[src/rtl/mux_pkg.sv]
`default_nettype none
// ============================================================================
//  Module      : mux_pkg
//  Description : Shared state encoding and limits for the pipelined N-way mux.
//  Revision    : 1.0 - initial release
// ============================================================================
package mux_pkg;

    localparam int MUX_MAX_N = 16;

    typedef enum logic [1:0] {
        EMPTY = 2'd0,
        ONE   = 2'd1,
        TWO   = 2'd2
    } state_t;

endpackage
`default_nettype wire

[src/rtl/mux_n_comb.sv]
`default_nettype none
// ============================================================================
//  Module      : mux_n_comb
//  Description : Combinational N-way select with out-of-range flag.
//  Revision    : 1.0 - initial release
// ============================================================================
module mux_n_comb #(
    parameter int WIDTH = 32,
    parameter int N     = 5,
    parameter int SELW  = $clog2(N)
) (
    input  logic [SELW-1:0]    i_sel,
    input  logic [N*WIDTH-1:0] i_data,
    output logic [WIDTH-1:0]   o_word,
    output logic               o_err
);

    logic [N-1:0] w_hit;

    generate
        for (genvar k = 0; k < N; k++) begin : g_hit
            assign w_hit[k] = (i_sel == SELW'(k));
        end
    endgenerate

    // Codes with no matching channel fall through to channel 0 with the flag set.
    always_comb begin
        o_word = i_data[WIDTH-1:0];
        o_err  = 1'b1;
        for (int k = 0; k < N; k++) begin
            if (w_hit[k]) begin
                o_word = i_data[k*WIDTH +: WIDTH];
                o_err  = 1'b0;
            end
        end
    end

endmodule
`default_nettype wire

[src/rtl/mux_n_pipe.sv]
`default_nettype none
// ============================================================================
//  Module      : mux_n_pipe
//  Description : N-way mux with registered output and 2-entry skid buffer so
//                in_ready is a flop, not a combinational path from out_ready.
//  Revision    : 1.0 - initial release
// ============================================================================
module mux_n_pipe
    import mux_pkg::*;
#(
    parameter int WIDTH = 32,
    parameter int N     = 5,
    parameter int SELW  = $clog2(N)
) (
    input  logic               clk,
    input  logic               reset,
    input  logic [SELW-1:0]    selector,
    input  logic [N*WIDTH-1:0] data_in,
    input  logic               in_valid,
    output logic               in_ready,
    output logic [WIDTH-1:0]   data_out,
    output logic               sel_err,
    output logic               out_valid,
    input  logic               out_ready
);

    logic [WIDTH-1:0] w_word;
    logic             w_err;
    logic             w_accept;
    logic             w_deliver;

    state_t           r_state;
    logic [WIDTH-1:0] r_main_data;
    logic             r_main_err;
    logic [WIDTH-1:0] r_skid_data;
    logic             r_skid_err;
    logic             r_in_ready;
    logic             r_out_valid;

    mux_n_comb #(
        .WIDTH (WIDTH),
        .N     (N),
        .SELW  (SELW)
    ) u_sel (
        .i_sel  (selector),
        .i_data (data_in),
        .o_word (w_word),
        .o_err  (w_err)
    );

    assign w_accept  = in_valid && r_in_ready;
    assign w_deliver = r_out_valid && out_ready;

    // in_ready and out_valid are loaded from the next state, so they always
    // match r_state and never depend combinationally on out_ready.
    always_ff @(posedge clk) begin
        if (reset) begin
            r_state     <= EMPTY;
            r_main_data <= '0;
            r_main_err  <= 1'b0;
            r_skid_data <= '0;
            r_skid_err  <= 1'b0;
            r_in_ready  <= 1'b1;
            r_out_valid <= 1'b0;
        end else begin
            case (r_state)
                EMPTY: begin
                    if (w_accept) begin
                        r_main_data <= w_word;
                        r_main_err  <= w_err;
                        r_state     <= ONE;
                        r_in_ready  <= 1'b1;
                        r_out_valid <= 1'b1;
                    end
                end
                ONE: begin
                    if (w_accept && w_deliver) begin
                        r_main_data <= w_word;
                        r_main_err  <= w_err;
                    end else if (w_accept) begin
                        r_skid_data <= w_word;
                        r_skid_err  <= w_err;
                        r_state     <= TWO;
                        r_in_ready  <= 1'b0;
                        r_out_valid <= 1'b1;
                    end else if (w_deliver) begin
                        r_state     <= EMPTY;
                        r_in_ready  <= 1'b1;
                        r_out_valid <= 1'b0;
                    end
                end
                TWO: begin
                    if (w_deliver) begin
                        r_main_data <= r_skid_data;
                        r_main_err  <= r_skid_err;
                        r_skid_data <= '0;
                        r_skid_err  <= 1'b0;
                        r_state     <= ONE;
                        r_in_ready  <= 1'b1;
                        r_out_valid <= 1'b1;
                    end
                end
                default: begin
                    r_state     <= EMPTY;
                    r_in_ready  <= 1'b1;
                    r_out_valid <= 1'b0;
                end
            endcase
        end
    end

    assign in_ready  = r_in_ready;
    assign out_valid = r_out_valid;
    assign data_out  = r_main_data;
    assign sel_err   = r_main_err;

endmodule
`default_nettype wire
[config.mk]
export PLATFORM = asap7
export DESIGN_NAME = mux_n_pipe
export DESIGN_NICKNAME = d
export VERILOG_FILES = /design/src/rtl/mux_pkg.sv /design/src/rtl/mux_n_comb.sv /design/src/rtl/mux_n_pipe.sv
export SDC_FILE = /design/constraint.sdc
export NUM_CORES = 1
export LEC_CHECK = 0
export BUFFER_PORTS_ARGS = -buffer_cell BUFx2_ASAP7_75t_R
export CAP_MARGIN = 15
export CELL_PAD_IN_SITES_DETAIL_PLACEMENT = 1
export CELL_PAD_IN_SITES_GLOBAL_PLACEMENT = 1
export CORE_UTILIZATION = 42
export CORNER = TC
export CTS_CLUSTER_SIZE = 28
export DETAILED_ROUTE_END_ITERATION = 16
export PLACE_DENSITY = 0.88
export REMOVE_ABC_BUFFERS = 1
export SYNTH_ARGS = -nofsm -noshare
export SYNTH_HDL_FRONTEND = slang
export SYNTH_SLANG_ARGS = --single-unit
[constraint.sdc]
# times in ps, capacitances in fF
create_clock -name clk -period 541 [get_ports clk]
set_input_delay 81.15 -clock clk [delete_from_list [all_inputs] [get_ports clk]]
set_output_delay 81.15 -clock clk [all_outputs]
set_load 5 [all_outputs]
-- Word-level counts from Yosys, hierarchy flattened
Cells that the tools add are included.
- register bits after elaboration: 70
- logic and storage cells: 68
- output and inout port bits: 35
- reductions and logical operators: 11
- eq/ne operators: 12
- multiplexer cells: 38
- operators by type and width (operator ; number):
    $mux 32 ; 9
    $pmux 32 s3 ; 1
    $pmux 32 s2 ; 1
    $mux 1 ; 17
    $reduce_and 4->1 ; 3
    $mux 2 ; 5
    $ne 2x2->1 const B ; 5
    $pmux 1 s3 ; 3
    $eq 3x2->1 const B ; 2
    $pmux 2 s3 ; 1
    $eq 3x1->1 const B ; 1
    $eq 3x3->1 const B ; 1
    $logic_and 1x1->1 ; 3
    $logic_not 3->1 ; 1
    $ne 3x3->1 const B ; 1
    $reduce_bool 3->1 ; 1
    $eq 2x1->1 const B ; 1
    $eq 2x2->1 const B ; 1
    $logic_not 2->1 ; 1
    $pmux 1 s2 ; 1
    $reduce_and 2->1 ; 1
    $reduce_bool 2->1 ; 1

-- Longest topological paths before layout
Gate-level depths: netlist of the first run.
- word-level depth: 9
- mapped depth: 7

-- By module
From an unflattened synthesis of the first run, not the netlist that was laid out.
- cells, all modules: 684
- area total of the unflattened synthesis: 82.158 um^2
- modules (own cells, without submodules) (module ; area an instance (um^2) ; cells an instance ; times used):
    mux_n_pipe ; 57.868 ; 452 ; 1
    mux_n_comb ; 24.290 ; 232 ; 1

-- Least setup slack after synthesis of the first run
Ideal clock, no wire load.
- kind: input-to-reg
- from: input in_valid
- to: register r_skid_data[22]
- data required time: 520.2 ps
- slack: 292.6 ps
- arrival: 227.6 ps
- buffers on the path: 2
- stages on the path: 7
- library setup time: 20.8 ps
- cells stage by stage: AND2x4 -> NAND2x2 -> OAI22x1 -> OR2x2 -> BUFx6f -> BUFx6f -> OAI22x1
- cells in the longest elaborated chain, start to end: 4
- ends and longest elaborated chain (element ; RTL line ; source):
    start, declared ; mux_n_pipe.sv:19 ; input logic in_valid,
    $logic_and 1x1->1 (*) ; mux_n_pipe.sv:51 ; assign w_accept = in_valid && r_in_ready;
    $logic_and 1x1->1 ; mux_n_pipe.sv:77 ; if (w_accept && w_deliver) begin
    $ne 2x2->1 (no line) ; -- ;
    $reduce_and 4->1 (no line) (*) ; -- ;
    end signal, assigned ; mux_n_pipe.sv:81 ; r_skid_data <= w_word;
    end, declared ; mux_n_pipe.sv:35 ; logic [WIDTH-1:0] r_skid_data;
Mark *: on every way between the ends. The rest lies on a longest branch, timed or not.
A chain may end at the register's enable or synchronous reset.

-- Worst setup path after layout of the first run
- from: register r_state[0]
- to: register r_main_err (netlist: sel_err)
- cells in the longest elaborated chain, start to end: 3
- ends and longest elaborated chain (element ; RTL line ; source):
    start, declared ; mux_n_pipe.sv:32 ; state_t r_state;
    start signal, assigned ; mux_n_pipe.sv:58 ; r_state <= EMPTY;
    start signal, assigned ; mux_n_pipe.sv:71 ; r_state <= ONE;
    start signal, assigned ; mux_n_pipe.sv:83 ; r_state <= TWO;
    $eq 2x1->1 (tied with other cells) ; mux_n_pipe.sv:66 ; case (r_state)
    $ne 2x2->1 (no line) / $reduce_bool 3->1 (equally long branches) ; -- ;
    $reduce_and 4->1 (no line) ; -- ;
    end signal, assigned ; mux_n_pipe.sv:70 ; r_main_err <= w_err;
    end signal, assigned ; mux_n_pipe.sv:79 ; r_main_err <= w_err;
    end signal, assigned ; mux_n_pipe.sv:95 ; r_main_err <= r_skid_err;
    end, declared ; mux_n_pipe.sv:34 ; logic r_main_err;
Several ways; a longest one is shown, not always the timed one.

==> results of run 1 <==
## per-layer routing
layer	track usage (%)	part of all wire (%)	wire length [um]
M7	0	0	0
M6	0	0.047	1
M5	3.73	4.6	98
M3	22.5	46	993
M4	6.02	14	301
M2	23.7	35	745
## area by class of cell
class / instances / area share [%]
Timing Repair Buffer: 208 / 18.1
Sequential cell: 70 / 24.2
Clock buffer: 15 / 2.17
Inverter: 43 / 2.36
Tap cell: 94 / 3.24
Multi-Input combinational cell: 356 / 49.9
Clock inverter: 1 / 0.0863
## power by group through the flow
stage / Clock (mW) / Combinational, mW / Sequential, mW
finish: 0.116 / 0.206 / 0.203
global route: 0.121 / 0.214 / 0.204
CTS: 0.117 / 0.206 / 0.203
detailed placement: 0 / 0.205 / 0.209
global placement: 0 / 0.202 / 0.209
floorplan: 0 / 0.145 / 0.206
## state kept, by name, indices dropped and copies added, names as in the netlist
register,cells
in_ready,1
r_skid_err,1
out_valid,1
r_skid_data,32
sel_err,1
data_out,32
r_state,2
## cells by family (layout without fill, tap and decap cells)
kind of cell,Yosys count,count (layout),share of synthesized area (%)
compound gates,273,273,48.3
fa+ha+maj,1,1,0.187
buf+inv,101,267,10.7
flops,70,70,29.1
simple gates,82,82,11.6
## per-stage QoR
stage | power [mW] | util, % | cell area, um2 | worst slack [ps] | hold slack, ps
final | 0.525 | 51.8 | 84.5 | 183 | 51.7
after CTS | 0.526 | 51.8 | 84.5 | 180 | 51.9
after floorplan | 0.352 | - | 64.6 | 86.8 | 50.4
after global placement | 0.411 | 50.6 | 82.6 | 185 | 51.2
after global routing | 0.539 | 51.8 | 84.5 | 168 | 52.7
after detailed placement | 0.414 | 50.6 | 82.6 | 181 | 52.0
## cells in the final DEF, fill, tap and decap left out
cell	instances
INVx1	38
AND2x4	3
OA22x2	1
MAJx2	1
NAND2x1	3
NOR2x2	1
INVx2	2
NOR2x1	1
OAI22x1	34
AO221x1	33
AOI211x1	2
NAND2x2	4
OR2x2	1
OR5x1	1
AOI221x1	32
INVx3	4
OR3x1	1
AO32x1	2
AND3x1	2
OA211x2	1
BUFx4f	2
AND4x1	33
BUFx10	3
OA21x2	65
BUFx4	9
BUFx2	202
AOI22x1	1
AO21x1	67
BUFx3	7
AND2x2	32
DFFHQNx1	70
OAI21x1	35
## how the worst max path moves through the flow
stage	cells after the start	slack (ps)	from	end
2_1_floorplan	4	87	r_state[0]$_SDFFE_PP0P_	r_skid_data[10]$_SDFFE_PP0P_
3_3_place_gp	6	185	selector[0]	data_out[6]$_SDFFE_PP0P_
3_5_place_dp	6	181	selector[0]	data_out[11]$_SDFFE_PP0P_
4_1_cts	4	180	r_state[0]$_SDFFE_PP0P_	sel_err$_SDFFE_PP0P_
5_1_grt	4	168	r_state[0]$_SDFFE_PP0P_	sel_err$_SDFFE_PP0P_
6_report	4	183	r_state[0]$_SDFFE_PP0P_	sel_err$_SDFFE_PP0P_
==> out/metrics.yaml, run 1 <==
grt_remaining_overflow: 0
crit_type: "reg -> reg"
grt_pass1_vias: 6394
synthCells: 527
slowest_delay_ps: 97
min_period_ps: 358
syn_area_per_cell_um2: 0.133
reg2regPathDepth: 4
regToRegSetupSlack_ps: 183
seq_power_share_pct: 38.6
power_density_nw_per_um2: 6220
syn_area_um2: 70.1
hold_path.class: "reg -> reg"
area_delta_synth_final_pct: 20.6
htree_levels: 3
ys.flop_type: "DFFHQNx1"
swShare_pct: 35.5
cts.clk_slew.worst_paths_ps: 23
setup_viol: 0
firstDrtPassIters: 4
r2r-end: "sel_err$_SDFFE_PP0P_"
crit_path_cell_trace: "INVx1 -> OAI22x1 -> OA211x2 -> AOI211x1"
p_int_mw: 0.339
power.leakage_nw: 67.9
antenna_cells: 0
cts.sinks: 70
ys_top_cells_by_area: "DFFHQNx1, OA21x2, AOI221x1, AO21x1, OAI22x1"
hpwlAfterDp_mm: 1.46
max_freq_ghz: 2.79
status: "completed"
initialDrtViolationCount: 180
p_comb_share_pct: 39.2
r2r-start: "r_state[0]$_SDFFE_PP0P_"
gp_routability_congestion: 0.577
initial_core_util_pct: 43.0
grt_max_degree: 68
layout.cells.non_filler: 787
crit_fanout: 33
slew_violations: 0
critPathTopFamily: "compound AO/OA/AOI/OAI gates"
hold_end: "r_skid_data[0]$_SDFFE_PP0P_"
via_per_inst: 7.98
finClkSkew_ps: 3.80
seq_area_um2: 20.4
yosys.area.top_type_share_pct: 29.1
numCtsBuffers: 9
clkPwrFrac_pct: 22.1
die_height_um: 14.9
ys_ff_latch: 70
placed_cells: 771
cts_setup_buffers: 0
tightest_slew_ps: 276
final_layout_size_suffix_gt1_share_pct: 48.8
critPathLaunchType: "flip-flop"
hold_depth: 1
insertion_delay_ps: 62
cp_num_buf_inv: 1
coreArea_um2: 163
fin_setup_tns_ps: 0
grt_setup_unrepaired: "no"
multi_input_area_um2: 42.2
synth_cell_types: 32
track_usage_pct: 11.5
cts_root_buf: "BUFx4"
cts_buffer_depth: 2
layout.nets: 855
fill_cells: 1162
hold_viol: 0
grt_pass1_wl_mm: 3.28
fin_crit_sh_pct: 66.2
tritoncts: "built"
drc: 0
irDropWorstVdd_uv: 1870
cts_resized: 0
net-switching-power_mw: 0.186
synth_most_common_cell: "DFFHQNx1"
synth_warnings: 1
wire_per_inst_um: 2.72
cts_hold_buf: 0
crit_slowest_cell: "OAI22x1"
die_w_um: 14.9
critPathRequiredTime_ps: 591
worst_ep_arrival_time_ps: 408
yosysTopAreaCell: "DFFHQNx1"
ios: 202
min_from: "r_skid_data[0]$_SDFFE_PP0P_"
ys_seq_area_share_pct: 29.1
drv_cap: 0
synth_common_cells: "DFFHQNx1, AO21x1, OA21x2, INVx1, OAI21x1"
dieArea_um2: 222
end_kind: "flip-flop"
drt-total-wl_mm: 2.14
portBuffers: 201
num_vias: 6282
maxSlewHeadroom_pct: 13.7
ant_nets: 0
async_flop_share_pct: 0
num_rows: 47
(Power assumes the default switching activity.)
==> inputs of run 2 (changes only) <==
- CORE_UTILIZATION: 42 -> 39
- PLACE_DENSITY: 0.88 -> 0.83
- clock period: 541 -> 373 ps (I/O delays scaled with it)
==> out/metrics.yaml, run 2 (same netlist as run 1, synthesis figures left out) <==
wire_per_inst_um: 2.65  # was 2.72 um
numCtsBuffers: 9  # unchanged
num_vias: 6224  # was 6282
cts.sinks: 70  # unchanged
fill_cells: 1199  # was 1162
final_common_cell: "BUFx2"  # unchanged
drt-total-wl_mm: 2.12  # was 2.14 mm
cts_buffer_depth: 2  # unchanged
antenna_cells: 0  # unchanged
initialDrtViolationCount: 109  # was 180
finClkSkew_ps: 3.42  # was 3.80 ps
crit_type: "reg -> reg"  # unchanged
worst_ep_arrival_time_ps: 365  # was 408 ps
placed_cells: 782  # was 771
htree_levels: 3  # unchanged
dp_slack_ps: 52.2  # was 181 ps
tightest_slew_ps: 181  # was 276 ps
grt_setup_unrepaired: "no"  # unchanged
hpwlAfterDp_mm: 1.55  # was 1.46 mm
dieArea_um2: 237  # was 222 um2
initial_core_util_pct: 39.7  # was 43.0%
drv_cap: 0  # unchanged
setup_viol: 0  # unchanged
seq_power_share_pct: 39.7  # was 38.6%
grt_remaining_overflow: 0  # unchanged
die_w_um: 15.4  # was 14.9 um
cts.clk_slew.worst_paths_ps: 21  # was 23 ps
clkPwrFrac_pct: 19.6  # was 22.1%
ant_nets: 0  # unchanged
cts_root_buf: "BUFx4"  # unchanged
cts_resized: 0  # unchanged
cts_setup_buffers: 0  # unchanged
drc: 0  # unchanged
final_layout_size_suffix_gt1_share_pct: 49.2  # was 48.8%
p_int_mw: 0.474  # was 0.339 mW
coreArea_um2: 176  # was 163 um2
ios: 202  # unchanged
grt_max_degree: 68  # unchanged
fin_ws_ps: 53.0  # was 183 ps
critPathRequiredTime_ps: 418  # was 591 ps
crit_fanout: 67  # was 33
die_height_um: 15.4  # was 14.9 um
net-switching-power_mw: 0.266  # was 0.186 mW
cp-startpoint: "r_state[0]$_SDFFE_PP0P_"  # unchanged
grt_pass1_vias: 6171  # was 6394
min_from: "out_ready"  # was r_skid_data[0]$_SDFFE_PP0P_
end_kind: "flip-flop"  # unchanged
r2r-start: "r_state[0]$_SDFFE_PP0P_"  # unchanged
critPathLaunchType: "flip-flop"  # unchanged
track_usage_pct: 10.6  # was 11.5%
min_period_ps: 320  # was 358 ps
insertion_delay_ps: 62  # about the same
gp_routability_congestion: 0.580  # was 0.577
firstDrtPassIters: 4  # unchanged
power.leakage_nw: 68.7  # was 67.9 nW
irDropWorstVdd_uv: 2410  # was 1870 uV
portBuffers: 201  # unchanged
layout.nets: 862  # was 855
grt_pass1_wl_mm: 3.28  # about the same
num_rows: 49  # was 47
hold_path.class: "in -> reg"  # was reg -> reg
maxSlewHeadroom_pct: 43.3  # was 13.7%
area_delta_synth_final_pct: 21.6  # was 20.6%
p_comb_share_pct: 40.6  # was 39.2%
max_freq_ghz: 3.13  # was 2.79 GHz
slew_violations: 0  # unchanged
tritoncts: "built"  # unchanged
swShare_pct: 35.9  # was 35.5%
cts_hold_buf: 0  # unchanged
via_per_inst: 7.81  # was 7.98
power_density_nw_per_um2: 8700  # was 6220 nW/um2
fin_crit_sh_pct: 85.8  # was 66.2%
mostFrequentLayoutCells: "BUFx2, DFFHQNx1, AO21x1"  # unchanged
status: "completed"  # unchanged
layout.cells.non_filler: 797  # was 787
hold_viol: 0  # unchanged
[run 2: cell count changes in the layout (fill, tap and decap cells not counted)]
cell	change
BUFx6f	+5
BUFx10	-2
BUFx2	+2
BUFx3	+2
INVx3	-1
[run 2: final cells by class]
| class | count | area, um2 | share of cell area, % |
|---|---|---|---|
| well taps | 98 | 2.86 | 3.36 |
| inverters | 43 | 2.00 | 2.35 |
| multi-input cells | 356 | 42.2 | 49.5 |
| flip-flops and latches | 70 | 20.4 | 24.0 |
| repair buffers | 215 | 16.2 | 19.0 |
| clock buffers | 15 | 1.57 | 1.85 |
[run 2: power by group through the flow]
stage | clock (mW) | combinational, mW | sequential, mW
2_1_floorplan | 0 | 0.210 | 0.300
3_3_place_gp | 0 | 0.296 | 0.302
3_5_place_dp | 0 | 0.301 | 0.303
4_1_cts | 0.147 | 0.302 | 0.294
5_1_grt | 0.154 | 0.314 | 0.296
6_report | 0.145 | 0.301 | 0.294
[run 2: per-stage QoR]
step | power [mW] | cell area, um2 | util, % | setup TNS (ps) | hold WS (ps)
after floorplan | 0.510 | 64.6 | - | -2404 | 50.4
after global placement | 0.599 | 83.6 | 47.4 | 0 | 51.2
after detailed placement | 0.604 | 83.6 | 47.4 | 0 | 52.1
after CTS | 0.743 | 85.2 | 48.3 | 0 | 31.1
after global routing | 0.764 | 85.2 | 48.3 | 0 | 30.6
final | 0.741 | 85.2 | 48.3 | 0 | 33.8
[run 2: routing by layer]
metal | share of wire [%] | wire (um) | track usage [%] | up-vias
M7 | 0 | 0 | 0 | -
M6 | 0 | 0 | 0 | 0
M2 | 36 | 769 | 22.7 | 3321
M4 | 13 | 280 | 5.27 | 107
M1 | - | - | - | 2337
M3 | 46 | 966 | 20.4 | 459
M5 | 4.6 | 98 | 3.69 | 0
[run 2: path summary, 6_finish.rpt]
kind / end / slack, ps / cells past startpoint
hold reg to reg: r_skid_data[24]$_SDFFE_PP0P_ / 52 / 1
setup / recovery: data_out[21]$_SDFFE_PP0P_ / 53 / 5
setup reg to reg: data_out[21]$_SDFFE_PP0P_ / 53 / 5
hold / removal: r_state[1]$_SDFFE_PP0P_ / 34 / 3
[run 2: critical path: stages, from the launching register on]
cell and delay [ps]:
DFFHQNx1 94, NAND2x2 27, BUFx3 79, OA21x2 45, OAI21x1 16, AOI221x1 19
==> inputs of run 3 (changes only) <==
- CORE_UTILIZATION: 39 -> 40
- CTS_BUF_LIST: default -> BUFx4_ASAP7_75t_R
- PLACE_DENSITY: 0.83 -> 0.85
==> out/metrics.yaml, run 3 (same netlist as run 1, synthesis figures left out) <==
final_layout_size_suffix_gt1_share_pct: 49.3  # was 49.2%
worst_ep_arrival_time_ps: 370  # was 365 ps
cts_setup_buffers: 0  # unchanged
cts_resized: 0  # unchanged
regToRegSetupSlack_ps: 55  # was 53 ps
status: "completed"  # unchanged
initial_core_util_pct: 41.0  # was 39.7%
slowest_delay_ps: 97  # was 94 ps
via_per_inst: 7.81  # about the same
hpwlAfterDp_mm: 1.53  # was 1.55 mm
num_vias: 6213  # was 6224
hold_viol: 0  # unchanged
insertion_delay_ps: 62  # about the same
power_density_nw_per_um2: 8610  # was 8700 nW/um2
r2r-start: "r_state[0]$_SDFFE_PP0P_"  # unchanged
critPathRequiredTime_ps: 425  # was 418 ps
htree_levels: 3  # unchanged
grt_pass1_vias: 6295  # was 6171
crit_path_cell_trace: "INVx1 -> OA22x2 -> AOI221x1"  # was NAND2x2 -> BUFx3 -> OA21x2 -> OAI21x1 -> AOI221x1
ant_nets: 0  # unchanged
drc: 0  # unchanged
cts_buffer_depth: 2  # unchanged
min_from: "out_ready"  # unchanged
die_height_um: 15.2  # was 15.4 um
wire_per_inst_um: 2.64  # was 2.65 um
setup_viol: 0  # unchanged
irDropWorstVdd_uv: 2130  # was 2410 uV
grt_max_degree: 68  # unchanged
end_kind: "flip-flop"  # unchanged
numCtsBuffers: 9  # unchanged
firstDrtPassIters: 6  # was 4
maxSlewHeadroom_pct: 40.2  # was 43.3%
hold_end: "r_state[1]$_SDFFE_PP0P_"  # unchanged
num_rows: 48  # was 49
dieArea_um2: 232  # was 237 um2
tritoncts: "built"  # unchanged
finClkSkew_ps: 3.71  # was 3.42 ps
placed_cells: 781  # was 782
slew_violations: 0  # unchanged
tightest_slew_ps: 191  # was 181 ps
die_w_um: 15.2  # was 15.4 um
cts.clk_slew.worst_paths_ps: 22  # was 21 ps
critPathLaunchType: "flip-flop"  # unchanged
fin_crit_sh_pct: 85.2  # was 85.8%
antenna_cells: 0  # unchanged
hold_depth: 3  # unchanged
gp_routability_congestion: 0.571  # was 0.580
cts.sinks: 70  # unchanged
wl_m2_um: 765  # was 769 um
layout.nets: 863  # was 862
mostFrequentLayoutCells: "BUFx2, DFFHQNx1, AO21x1"  # unchanged
wl_m3_um: 972  # was 966 um
reg2regPathDepth: 3  # was 5
crit_slowest_cell: "OA22x2"  # was DFFHQNx1
seq_area_um2: 20.4  # unchanged
multi_input_area_um2: 42.2  # unchanged
grt_remaining_overflow: 0  # unchanged
area_delta_synth_final_pct: 21.1  # was 21.6%
crit_type: "reg -> reg"  # unchanged
drv_cap: 0  # unchanged
cts_root_buf: "BUFx4"  # unchanged
portBuffers: 201  # unchanged
crit_fanout: 33  # was 67
r2r-end: "data_out[3]$_SDFFE_PP0P_"  # was data_out[21]$_SDFFE_PP0P_
fill_cells: 1197  # was 1199
max_freq_ghz: 3.15  # was 3.13 GHz
final_common_cell: "BUFx2"  # unchanged
coreArea_um2: 171  # was 176 um2
track_usage_pct: 10.9  # was 10.6%
dp_slack_ps: 34.4  # was 52.2 ps
fin_ws_ps: 55.1  # was 53.0 ps
layout.cells.non_filler: 796  # was 797
min_period_ps: 318  # was 320 ps
grt_pass1_wl_mm: 3.22  # was 3.28 mm
grt_setup_unrepaired: "no"  # unchanged
dr_wl_m4_um: 256  # was 280 um
drt-total-wl_mm: 2.10  # was 2.12 mm
power.leakage_nw: 68.3  # was 68.7 nW
ios: 202  # unchanged
cts_hold_buf: 0  # unchanged
initialDrtViolationCount: 144  # was 109
hold_path.class: "in -> reg"  # unchanged
## run 3: through the flow
step | area, um2 | total power, mW | TNS (ps) | hold slack (ps) | util, %
after CTS | 84.8 | 0.733 | 0 | 30.7 | 49.7
final | 84.8 | 0.730 | 0 | 32.3 | 49.7
after detailed placement | 83.4 | 0.601 | 0 | 52.0 | 48.8
after floorplan | 64.6 | 0.510 | -2404 | 50.4 | -
after global placement | 83.4 | 0.595 | 0 | 51.4 | 48.8
after global routing | 84.8 | 0.754 | 0 | 31.4 | 49.7
## run 3: area by class of cell
type                       count  area share [%]
clock inverter                 2           0.155
clock buffer                  13            1.56
timing repair buffer         216            18.9
multi-input combinational    356            49.7
sequential                    70            24.1
inverter                      43            2.35
tap                           96            3.30
## run 3: worst max path at each step
stage,cells past startpoint,to,start
floorplan,4,r_skid_data[10]$_SDFFE_PP0P_,r_state[0]$_SDFFE_PP0P_
global placement,6,r_skid_data[24]$_SDFFE_PP0P_,selector[1]
detailed placement,6,r_skid_data[19]$_SDFFE_PP0P_,selector[1]
CTS,3,data_out[1]$_SDFFE_PP0P_,r_state[0]$_SDFFE_PP0P_
global route,3,data_out[1]$_SDFFE_PP0P_,r_state[0]$_SDFFE_PP0P_
finish,3,data_out[3]$_SDFFE_PP0P_,r_state[0]$_SDFFE_PP0P_
## run 3: power by group
group	switching, mW	internal (mW)	total [mW]
Combinational	0.169	0.130	0.299
Clock	0.0740	0.0638	0.138
Sequential	0.0235	0.270	0.294
## run 3: routing by layer
layer	GRT usage, %	up-vias	share of wire [%]
M7	0	-	0
M6	0	0	0
M5	3.86	0	5.1
M4	4.43	108	12
M3	21.6	469	46
M2	23.3	3297	36
M1	-	2339	-
## run 3: critical path: cells and delay by family, from the launching register on
family | cells | cell delay [ps]
buf+inv | 1 | 49
compound gates | 2 | 141
flops | 1 | 93
